## src/rtl/encoder_4to2_reg_if.sv

```systemverilog
// Handshake bundle for the registered priority encoder.
// The master side offers one-hot words and consumes results; the slave side
// is the encoder itself.
interface encoder_4to2_reg_if #(
    parameter int WIDTH = 4,
    parameter int OUT_W = 2,
    parameter int CNT_W = 8
);
    logic             in_valid;
    logic             in_ready;
    logic [WIDTH-1:0] d;
    logic             out_valid;
    logic             out_ready;
    logic [OUT_W-1:0] y;
    logic             zero;
    logic             multi;
    logic [CNT_W-1:0] err_cnt;

    modport master (
        output in_valid,
        output d,
        output out_ready,
        input  in_ready,
        input  out_valid,
        input  y,
        input  zero,
        input  multi,
        input  err_cnt
    );

    modport slave (
        input  in_valid,
        input  d,
        input  out_ready,
        output in_ready,
        output out_valid,
        output y,
        output zero,
        output multi,
        output err_cnt
    );
endinterface

```

## src/rtl/encoder_4to2_reg.sv

```systemverilog
// Registered priority encoder with a one-entry output buffer.
// Accepts a one-hot word on a valid/ready handshake and returns the index of
// the highest set bit one clock later, together with zero / not-one-hot flags.
// Malformed words (zero or multiple bits set) are tallied in a saturating
// counter that is independent of the output side.
module encoder_4to2_reg #(
    parameter int WIDTH = 4,
    parameter int OUT_W = 2,   // must equal log2(WIDTH)
    parameter int CNT_W = 8
) (
    input  logic              clk,
    input  logic              rst,
    encoder_4to2_reg_if.slave bus
);

    // The buffer state is the only thing that decides whether a result is held,
    // so out_valid is simply "state is FULL".
    typedef enum logic {
        EMPTY = 1'b0,
        FULL  = 1'b1
    } state_t;

    state_t           state_q,   state_d;
    logic [OUT_W-1:0] y_q,       y_d;
    logic             zero_q,    zero_d;
    logic             multi_q,   multi_d;
    logic [CNT_W-1:0] err_cnt_q, err_cnt_d;

    logic             in_ready;
    logic             accept;
    logic [OUT_W-1:0] y_enc;
    logic             zero_enc;
    logic             multi_enc;
    logic             seen;

    // Priority encode d from the MSB down; any 1 below an already-seen 1 marks
    // the word as not one-hot.
    always_comb begin
        y_enc     = '0;
        multi_enc = 1'b0;
        seen      = 1'b0;
        for (int i = WIDTH - 1; i >= 0; i--) begin
            if (bus.d[i]) begin
                if (seen) begin
                    multi_enc = 1'b1;
                end else begin
                    y_enc = OUT_W'(i);
                end
                seen = 1'b1;
            end
        end
        zero_enc = ~seen;
    end

    // Handshake: a slot is free when empty or when the held result leaves this
    // cycle, which lets back-to-back words stream without a bubble.
    always_comb begin
        in_ready = (state_q == EMPTY) | bus.out_ready;
        accept   = bus.in_valid & in_ready;
    end

    // Next-state and next-output computation for the buffer and the counter.
    always_comb begin
        state_d   = state_q;
        y_d       = y_q;
        zero_d    = zero_q;
        multi_d   = multi_q;
        err_cnt_d = err_cnt_q;
        if (accept) begin
            state_d = FULL;
            y_d     = y_enc;
            zero_d  = zero_enc;
            multi_d = multi_enc;
            if ((zero_enc | multi_enc) && (err_cnt_q != {CNT_W{1'b1}})) begin
                err_cnt_d = err_cnt_q + CNT_W'(1);
            end
        end else if (bus.out_ready) begin
            // Result consumed with nothing new behind it; the old payload is
            // left in place but no longer flagged valid.
            state_d = EMPTY;
        end
    end

    // State and registered outputs; reset drops any held result.
    always_ff @(posedge clk) begin
        if (rst) begin
            state_q   <= EMPTY;
            y_q       <= '0;
            zero_q    <= 1'b0;
            multi_q   <= 1'b0;
            err_cnt_q <= '0;
        end else begin
            state_q   <= state_d;
            y_q       <= y_d;
            zero_q    <= zero_d;
            multi_q   <= multi_d;
            err_cnt_q <= err_cnt_d;
        end
    end

    assign bus.in_ready  = in_ready;
    assign bus.out_valid = (state_q == FULL);
    assign bus.y         = y_q;
    assign bus.zero      = zero_q;
    assign bus.multi     = multi_q;
    assign bus.err_cnt   = err_cnt_q;

endmodule

```

## src/flat_wrapper.sv

```systemverilog
// flat-port wrapper written by rule: the top's interface ports become plain ports
module encoder_4to2_reg_flat 
#(
    parameter int WIDTH = 4,
    parameter int OUT_W = 2,                            
    parameter int CNT_W = 8
)
  (clk, rst, bus_in_valid, bus_d, bus_out_ready, bus_in_ready, bus_out_valid, bus_y, bus_zero, bus_multi, bus_err_cnt);
  encoder_4to2_reg_if #(.WIDTH(WIDTH), .OUT_W(OUT_W), .CNT_W(CNT_W)) bus_i ();
  input  logic clk;
  input  logic rst;
  input wire logic [$bits(bus_i.in_valid)-1:0] bus_in_valid;
  input wire logic [$bits(bus_i.d)-1:0] bus_d;
  input wire logic [$bits(bus_i.out_ready)-1:0] bus_out_ready;
  output wire logic [$bits(bus_i.in_ready)-1:0] bus_in_ready;
  output wire logic [$bits(bus_i.out_valid)-1:0] bus_out_valid;
  output wire logic [$bits(bus_i.y)-1:0] bus_y;
  output wire logic [$bits(bus_i.zero)-1:0] bus_zero;
  output wire logic [$bits(bus_i.multi)-1:0] bus_multi;
  output wire logic [$bits(bus_i.err_cnt)-1:0] bus_err_cnt;
  assign bus_i.in_valid = bus_in_valid;
  assign bus_i.d = bus_d;
  assign bus_i.out_ready = bus_out_ready;
  assign bus_in_ready = bus_i.in_ready;
  assign bus_out_valid = bus_i.out_valid;
  assign bus_y = bus_i.y;
  assign bus_zero = bus_i.zero;
  assign bus_multi = bus_i.multi;
  assign bus_err_cnt = bus_i.err_cnt;
  encoder_4to2_reg #(.WIDTH(WIDTH), .OUT_W(OUT_W), .CNT_W(CNT_W)) u_core (.clk(clk), .rst(rst), .bus(bus_i));
endmodule
```

## config.mk

```make
export PLATFORM = ihp-sg13g2
export DESIGN_NAME = encoder_4to2_reg_flat
export DESIGN_NICKNAME = d
export VERILOG_FILES = /design/src/rtl/encoder_4to2_reg_if.sv /design/src/rtl/encoder_4to2_reg.sv /design/src/flat_wrapper.sv
export SDC_FILE = /design/constraint.sdc
export NUM_CORES = 1
export LEC_CHECK = 0
export ABC_AREA = 1
export BUFFER_PORTS_ARGS = -buffer_cell sg13g2_buf_1
export CORE_AREA = 24 24 87 90
export DETAILED_ROUTE_END_ITERATION = 6
export DIE_AREA = 0 0 111 114
export GPL_TIMING_DRIVEN = 1
export PLACE_DENSITY = 0.52
export SLEW_MARGIN = 10
export SYNTH_ARGS = -nofsm -noshare
export SYNTH_HDL_FRONTEND = slang
export SYNTH_SLANG_ARGS = --single-unit
```

## constraint.sdc

```tcl
create_clock -name clk -period 2.6 [get_ports clk]
set_input_delay 0 -clock clk [delete_from_list [all_inputs] [get_ports clk]]
set_output_delay 0 -clock clk [all_outputs]
set_load 0.03 [all_outputs]
```

==> results of run 1 <==
## worst max-delay path: stages (launching register included)
cell	delay, ns
dfrbpq_1	0.26
nand3_1	0.17
nor3_2	0.15
nand4_1	0.37
nand2_2	0.13
nand2_1	0.07
a21oi_1	0.07
## flip-flops by register name, summed over array words and instances, names as in the netlist
| signal | count |
|---|---|
| u_core.bus.err_cnt | 8 |
| u_core.bus.multi | 1 |
| u_core.bus.out_valid | 1 |
| u_core.bus.y | 2 |
| u_core.bus.zero | 1 |
## layout make-up
type,instances,share of cell area [%]
flip-flops and latches,13,41.4
multi-input cells,60,35.5
repair buffers,23,10.9
tie cells,13,6.14
inverters,11,3.90
clock buffers,3,1.77
clock inverters,1,0.354
## cell usage in the layout, fill, tap and decap left out
| cell | n |
|---|---|
| inv_1 | 12 |
| xnor2_1 | 4 |
| xor2_1 | 1 |
| tiehi | 13 |
| nor3_2 | 1 |
| nor2b_1 | 1 |
| nand2b_1 | 1 |
| nand2_2 | 2 |
| nor3_1 | 1 |
| nand4_1 | 1 |
| dfrbpq_1 | 13 |
| o21ai_1 | 2 |
| nand2_1 | 19 |
| a21oi_2 | 1 |
| buf_1 | 23 |
| nor2_1 | 5 |
| buf_2 | 3 |
| a21oi_1 | 14 |
| nand3_1 | 7 |
## synthesized netlist by cell type, drive strengths merged
cell type   n  area (um^2)
a21oi      15          142
buf         2         21.8
dfrbpq     13          637
inv        11         59.9
nand2      21          160
nand2b      1         9.07
nand3       7         63.5
nand4       1         10.9
nor2        5         36.3
nor2b       1         9.07
nor3        2         25.4
o21ai       2         18.1
tiehi       1         7.26
xnor2       4         58.1
xor2        1         14.5
## routing by layer
layer | vias up | part of all wire, % | wire length (um)
Metal5 | - | 0 | 0
Metal4 | 0 | 1.4 | 33
Metal3 | 4 | 44 | 1040
Metal2 | 250 | 55 | 1290
Metal1 | 351 | - | -
## power by group through the flow
| stage | logic (mW) | registers [mW] | clock network [mW] |
|---|---|---|---|
| after detailed placement | 0.0387 | 0.287 | 0 |
| after global routing | 0.0434 | 0.280 | 0.0807 |
| after floorplan | 0.0188 | 0.293 | 0 |
| after CTS | 0.0390 | 0.280 | 0.0715 |
| final | 0.0383 | 0.281 | 0.0674 |
| after global placement | 0.0385 | 0.286 | 0 |
## per-stage QoR
stage	hold WS (ns)	area (um^2)	power, mW	std cells
2_1_floorplan	0.119	1360	0.312	99
6_report	0.0170	1540	0.386	124
5_1_grt	0.0155	1540	0.404	124
3_5_place_dp	0.206	1500	0.325	120
3_3_place_gp	0.200	1500	0.325	120
4_1_cts	0.0110	1540	0.391	124
## cells by family after synthesis
logic type      Yosys count  share of synthesized area [%]
compound gates           17                           12.6
xor+xnor                  5                           5.71
buf+inv                  13                           6.42
flops                    13                           50.1
other cells               1                          0.571
simple gates             38                           24.7
## worst paths after layout
check | to | startpoint | cells after the start
worst max register to register | u_core.bus.err_cnt[3] | u_core.bus.err_cnt[0] | 6
worst min-delay path | u_core.bus.out_valid | bus_in_valid | 3
worst max-delay path | u_core.bus.err_cnt[3] | u_core.bus.err_cnt[0] | 6
worst min register to register | u_core.bus.zero | u_core.bus.zero | 2
==> results.json, run 1 <==
{
  "status": "completed",
  "hold_buffers": 0,
  "finalNetCount": 133,
  "dieArea_um2": 12700,
  "start_kind": "flop",
  "drc": 0,
  "vias": 605,
  "synth_area_um2": 1270,
  "drv_cap": 0,
  "finalSetupViolCount": 0,
  "h-tree-depth": 1,
  "critPathMaxFanout": 8,
  "setup_tns_ns": 0,
  "regArea_um2": 637,
  "finalHoldViolCount": 0,
  "start_util_pct": 33.4,
  "cts.sinks": 13,
  "gp_congestion": 0.482,
  "diodes": 0,
  "clock_skew_ns": 0.00856,
  "cts_buffer_depth": 2,
  "track_usage_pct": 2.86,
  "ir_worst_vdd_mv": 3.51,
  "p_leak_nw": 144,
  "rsz0062_at_grt": "no",
  "antenna_left": 0,
  "wl_mm": 2.36,
  "die_w_um": 111,
  "port_buffers": 21,
  "grt_use_metal3_pct": 4.58,
  "max_freq_ghz": 0.740,
  "core_region_area_um2": 3800,
  "critPathKind": "flop to flop",
  "internal-power_uw": 312,
  "synth_seq_cells": 13,
  "swShare_pct": 19.1,
  "multi_input_area_um2": 546,
  "path_clk_slew_ns": 0.08,
  "post_synth.cell_area_avg_um2": 14.6,
  "yosys_warnings": 1,
  "relSlewSlack_pct": 84.6,
  "antenna_found_initial": 0,
  "setup_ws_ns": 1.25,
  "post_cts_resized": 0,
  "root_buffer": "buf_2",
  "utilization_pct": 40.4,
  "overflow": 0,
  "rrSetupSlack_ns": 1.25,
  "cts_tree": "done",
  "vias_per_cell": 4.88,
  "power_density_nw_per_um2": 251,
  "end_kind": "flop",
  "p_seq_share_pct": 72.6,
  "place_ws_ns": 1.26,
  "cts_setup_buffers": 0,
  "first_pass_iters": 4,
  "fanout_violations": 0,
  "required_ns": 2.65,
  "hold_class": "input pin to flop",
  "area_delta_synth_final_pct": 20.8,
  "fillers": 251,
  "synth_cell_types": 19,
  "report.final.slew_viol_count": 0,
  "use_metal4_pct": 0,
  "worst_pin_slew_ns": 0.387,
  "synth_cells": 87,
  "taps": 0,
  "grt_max_degree": 9,
  "drt_iter0_drc": 19,
  "cp.arrival_ns": 1.40,
  "die_h_um": 114,
  "grt.busiest_layer": "Metal2",
  "power_frac_comb_pct": 9.9,
  "hpwl_mm": 1.96,
  "io_pins": 22,
  "grt_pass1_vias": 634,
  "grt_first_pass_wirelength_mm": 3.83,
  "min_period_ns": 1.35,
  "grt.metal2_usage_pct": 7.21,
  "clock_latency_ns": 0.18,
  "rows": 16,
  "pwr-share-clk_pct": 17.5,
  "wire_per_inst_um": 19.0,
  "synth_seq_area_share_pct": 50.1,
  "drive_gt1_share_pct": 5.65,
  "period_share_pct": 51.9,
  "cts_buffers": 3,
  "net-switching-power_uw": 73.7
}
Power figures use the tool's default switching activity.
==> run 2, diff against run 1 <==
- PLACE_DENSITY: 0.52 -> 0.54
- clock period: 2.6 -> 1.1 ns (I/O delays scaled with it)
==> run 2 against run 1 <==
Net effect:
- register-to-register slack got worse by 1.2 ns
- critical path depth is 1 higher
- power grew 140%
- largest cell class unchanged
- clock skew down 0.0076 ns
- non-clock buffer count rose by 18
- largest power group unchanged
- wire length is 11% higher
- clock-buffer cell count is the same
- worst hold slack lost 0.0056 ns
- combinational power increased to 2.9 times the previous value
- global-route usage fell by 0.066 points
- utilization is 3.8 points higher
- clock power up 140%
==> results.json, run 2 (same netlist as run 1, synthesis figures left out) <==
{
  "status": "completed",
  "antenna_left": 0,
  "die_w_um": 111,
  "max_freq_ghz": 0.953,
  "cts_buffers": 3,
  "power_uw": 930,
  "power_density_nw_per_um2": 553,
  "grt_pass1_vias": 643,
  "critPathMaxFanout": 6,
  "drv_cap": 0,
  "cp_cell_sequence": "nand3_1 -> nor3_2 -> nand4_1 -> buf_2 -> nand2_2 -> nand2_1 -> a21oi_1",
  "hold_class": "input pin to flop",
  "worst_pin_slew_ns": 0.151,
  "root_buffer": "buf_2",
  "place_ws_ns": 0.0412,
  "period_share_pct": 95.4,
  "grt_first_pass_wirelength_mm": 3.82,
  "port_buffers": 21,
  "p_leak_nw": 134,
  "rows": 16,
  "fanout_violations": 0,
  "final_cell_mix": "buf_1, nand2_1, a21oi_1, tiehi",
  "critPathKind": "flop to flop",
  "fillers": 250,
  "wl_mm": 2.63,
  "finalNetCount": 151,
  "diodes": 0,
  "overflow": 0,
  "vias_per_cell": 4.74,
  "clock_latency_ns": 0.18,
  "required_ns": 1.16,
  "hpwl_mm": 1.94,
  "min_period_ns": 1.05,
  "wire_per_inst_um": 18.5,
  "path_clk_slew_ns": 0.08,
  "path_buf_inv": 1,
  "h-tree-depth": 1,
  "antenna_found_initial": 0,
  "drc": 0,
  "finalSetupViolCount": 0,
  "rsz0062_at_grt": "yes",
  "final_common_cell": "buf_1",
  "relSlewSlack_pct": 94.0,
  "report.final.slew_viol_count": 0,
  "wl_metal4_um": 53,
  "whs_ns": 0.0114,
  "gp_congestion": 0.500,
  "start_util_pct": 33.4,
  "vias": 673,
  "post_cts_resized": 0,
  "cts_tree": "done",
  "grt_max_degree": 9,
  "fin_cells": 142,
  "critical-path-top-delay-family": "simple AND/OR/NAND/NOR gates",
  "wl_metal3_mm": 1.16,
  "end_kind": "flop",
  "dieArea_um2": 12700,
  "core_region_area_um2": 3800,
  "start_kind": "flop",
  "area_delta_synth_final_pct": 32.1,
  "ir_worst_vdd_mv": 3.17,
  "drt_iter0_drc": 28,
  "wl_metal2_mm": 1.41,
  "setup_ws_ns": 0.0511,
  "cts_buffer_depth": 2,
  "first_pass_iters": 4,
  "track_usage_pct": 2.79,
  "io_pins": 22,
  "drive_gt1_share_pct": 6.34,
  "taps": 0,
  "max_stage_delay_ns": 0.22,
  "largest_register_ffs": 8,
  "cp.arrival_ns": 1.11,
  "finalHoldViolCount": 0,
  "cts.sinks": 13,
  "dp_cells": 124,
  "slowest_stage": "dfrbpq_2",
  "setup_tns_ns": 0,
  "die_h_um": 114,
  "clock_skew_ns": 0.000958
}
[run 2: changes by cell type in the layout (fill, tap and decap cells not counted), sizes merged]
cell	delta
buf	+17
dlygate4sd3	+1
[run 2: final timing paths]
path | from | to | slack, ns | cells past startpoint
setup / recovery | u_core.bus.err_cnt[0] | u_core.bus.err_cnt[2] | 0.05 | 7
hold / removal | rst | u_core.bus.multi | 0.01 | 2
setup reg to reg | u_core.bus.err_cnt[0] | u_core.bus.err_cnt[2] | 0.05 | 7
hold reg to reg | u_core.bus.multi | u_core.bus.multi | 0.32 | 2
[run 2: power breakdown]
| group | switching (mW) | total, mW | internal [mW] |
|---|---|---|---|
| clock | 0.102 | 0.159 | 0.0578 |
| sequential | 0.00686 | 0.661 | 0.654 |
| combinational | 0.0713 | 0.110 | 0.0382 |
| total | 0.180 | 0.930 | 0.750 |
[run 2: routing by layer]
layer	part of all wire (%)	vias to the layer above	track usage, %
Metal5	0	-	0
Metal4	2.0	0	0
Metal3	44	12	4.55
Metal2	54	275	6.94
Metal1	-	386	-
[run 2: final cells by class]
cell class | instances | area (um^2) | area share, %
clock buffers | 3 | 27.2 | 1.62
tie cells | 13 | 94.3 | 5.62
clock inverters | 1 | 5.44 | 0.324
inverters | 11 | 59.9 | 3.56
multi-input cells | 60 | 546 | 32.5
flip-flops and latches | 13 | 639 | 38.0
repair buffers | 41 | 308 | 18.4
[run 2: repair_timing]
item | CTS | global route
hold buffers | 0 | 1
hold endpoints to repair | 0 | 1
endpoints found under the setup margin | 0 | 8
setup buffers | 0 | 13
[run 2: metrics by stage]
step           util, %  instance area, um^2
6_report          44.2                 1680
5_1_grt           44.2                 1680
4_1_cts           41.3                 1570
3_5_place_dp      40.4                 1540
3_3_place_gp      40.4                 1540
2_1_floorplan        -                 1360
[run 2: worst reg2reg max path, delay by kind of cell (launching register included)]
| kind | cells | stage delay [ns] |
|---|---|---|
| AO/OA/AOI/OAI | 1 | 0.07 |
| flip-flops | 1 | 0.22 |
| buffers and inverters | 1 | 0.13 |
| AND/OR/NAND/NOR | 5 | 0.50 |
==> run 3, diff against run 2 <==
- CTS_CLUSTER_DIAMETER: unset -> 40
- PLACE_DENSITY: 0.54 -> 0.52
- clock period: 1.1 -> 1.2 ns (I/O delays scaled with it)
==> run 3 against run 2 <==
Net effect:
- utilization decreased by 2.1 points
- final area decreased by 4.9%
- worst hold slack improved by 0.020 ns
- combinational power decreased by 21%
- non-clock buffer count decreased by 13
- first-iteration DRC count increased by 25%
- sequential power decreased by 7.9%
- clock skew increased by 0.0078 ns
- worst setup slack improved by 0.069 ns
- wire length decreased by 10%
- critical path type unchanged
==> results.json, run 3 (same netlist as run 1, synthesis figures left out) <==
{
  "status": "completed",
  "p_seq_share_pct": 72.1,
  "end_kind": "flop",
  "internal-power_uw": 682,
  "gp_congestion": 0.482,
  "fanout_violations": 0,
  "h-tree-depth": 1,
  "cts_buffer_depth": 2,
  "io_pins": 22,
  "largest_register_ffs": 8,
  "core_region_area_um2": 3800,
  "setup_tns_ns": 0,
  "grt_first_pass_wirelength_mm": 3.68,
  "rr_endpoint": "u_core.bus.err_cnt[3]",
  "rows": 16,
  "critPathKind": "flop to flop",
  "setup_ws_ns": 0.120,
  "hpwl_mm": 1.93,
  "pwr-share-clk_pct": 17.6,
  "final_common_cell": "buf_1",
  "vias": 606,
  "grt_max_degree": 9,
  "rrSetupSlack_ns": 0.12,
  "slowest_stage": "dfrbpq_2",
  "grt_pass1_vias": 633,
  "finalNetCount": 138,
  "worst_pin_slew_ns": 0.152,
  "hold_class": "input pin to flop",
  "fillers": 255,
  "rsz0062_at_grt": "no",
  "antenna_left": 0,
  "drc": 0,
  "finalSetupViolCount": 0,
  "cp.arrival_ns": 1.13,
  "p_leak_nw": 139,
  "start_util_pct": 33.4,
  "drt_iter0_drc": 35,
  "clock_skew_ns": 0.00879,
  "cp_cell_sequence": "nand3_1 -> nor3_2 -> nand4_1 -> buf_2 -> nand2_2 -> nand2_1 -> a21oi_1",
  "critPathCapture": "u_core.bus.err_cnt[3]",
  "cts_tree": "done",
  "path_clk_slew_ns": 0.09,
  "power_uw": 844,
  "relSlewSlack_pct": 94.0,
  "die_h_um": 114,
  "power_frac_comb_pct": 10.3,
  "min_period_ns": 1.08,
  "worstHoldStart": "bus_out_ready",
  "net-switching-power_uw": 162,
  "dieArea_um2": 12700,
  "port_buffers": 21,
  "ir_worst_vdd_mv": 6.70,
  "r2r_cells": 7,
  "max_freq_ghz": 0.926,
  "report.final.slew_viol_count": 0,
  "overflow": 0,
  "drive_gt1_share_pct": 8.53,
  "die_w_um": 111,
  "cts.sinks": 13,
  "place_ws_ns": 0.109,
  "required_ns": 1.25,
  "worstReg2RegStart": "u_core.bus.err_cnt[1]",
  "startpoint": "u_core.bus.err_cnt[1]",
  "root_buffer": "buf_2",
  "final_cell_mix": "buf_1, nand2_1, a21oi_1, tiehi, inv_1",
  "swShare_pct": 19.2,
  "wl_mm": 2.35,
  "cts_buffers": 3,
  "vias_per_cell": 4.70,
  "diodes": 0,
  "area_delta_synth_final_pct": 25.7,
  "power_density_nw_per_um2": 528,
  "taps": 0,
  "first_pass_iters": 3,
  "finalHoldViolCount": 0,
  "wire_per_inst_um": 18.2,
  "clock_latency_ns": 0.18,
  "track_usage_pct": 2.74,
  "drv_cap": 0,
  "period_share_pct": 90.0,
  "critPathMaxFanout": 8,
  "start_kind": "flop",
  "max_stage_delay_ns": 0.23,
  "antenna_found_initial": 0
}
-- run 3: worst min path at each step --
stage / to / slack [ns] / cells past startpoint
global route: u_core.bus.y[0] / 0.04 / 3
floorplan: u_core.bus.y[0] / 0.12 / 2
finish: u_core.bus.out_valid / 0.03 / 4
CTS: u_core.bus.multi / 0.002 / 2
global placement: u_core.bus.out_valid / 0.20 / 3
detailed placement: u_core.bus.out_valid / 0.20 / 3
-- run 3: power groups by stage --
stage | Combinational, mW | Sequential, mW | Clock [mW]
after floorplan | 0.0408 | 0.635 | 0
after global placement | 0.0837 | 0.621 | 0
after CTS | 0.0857 | 0.607 | 0.155
after global routing | 0.0988 | 0.609 | 0.173
after detailed placement | 0.0833 | 0.621 | 0
final | 0.0869 | 0.609 | 0.149
-- run 3: cell type report --
cell class | instances | area, um^2 | area share (%)
clock buffers | 3 | 27.2 | 1.70
repair buffers | 28 | 225 | 14.1
multi-input cells | 60 | 546 | 34.2
inverters | 11 | 59.9 | 3.75
flip-flops and latches | 13 | 640 | 40.1
clock inverters | 1 | 5.44 | 0.341
tie cells | 13 | 94.3 | 5.90
-- run 3: per-layer routing --
layer | vias to the layer above | wire [um] | global-route usage (%) | share of wire (%)
Metal5 | - | 0 | 0 | 0
Metal4 | 0 | 8 | 0 | 0.34
Metal3 | 4 | 1040 | 4.58 | 44
Metal1 | 358 | - | - | -
Metal2 | 244 | 1310 | 6.67 | 56
-- run 3: per-stage QoR --
step                      hold slack [ns]  util (%)  cell area (um^2)  cells
after floorplan                     0.119         -              1360     99
after global placement              0.199      40.0              1520    122
after detailed placement            0.203      40.0              1520    122
after CTS                         0.00249      41.3              1570    127
after global routing               0.0416      42.0              1600    129
final                              0.0316      42.0              1600    129
-- run 3: worst max-delay path, delay by kind of cell, from the launching register on --
kind	cells	cell delay (ns)
simple gates	5	0.53
flops	1	0.23
buf+inv	1	0.14
compound gates	1	0.06
-- run 3: what timing repair did --
action                     CTS  global route
setup buffers                0             1
setup endpoints to repair    0             6
resized for setup            0             3
hold buffers                 1             1
hold endpoints to repair     1             3
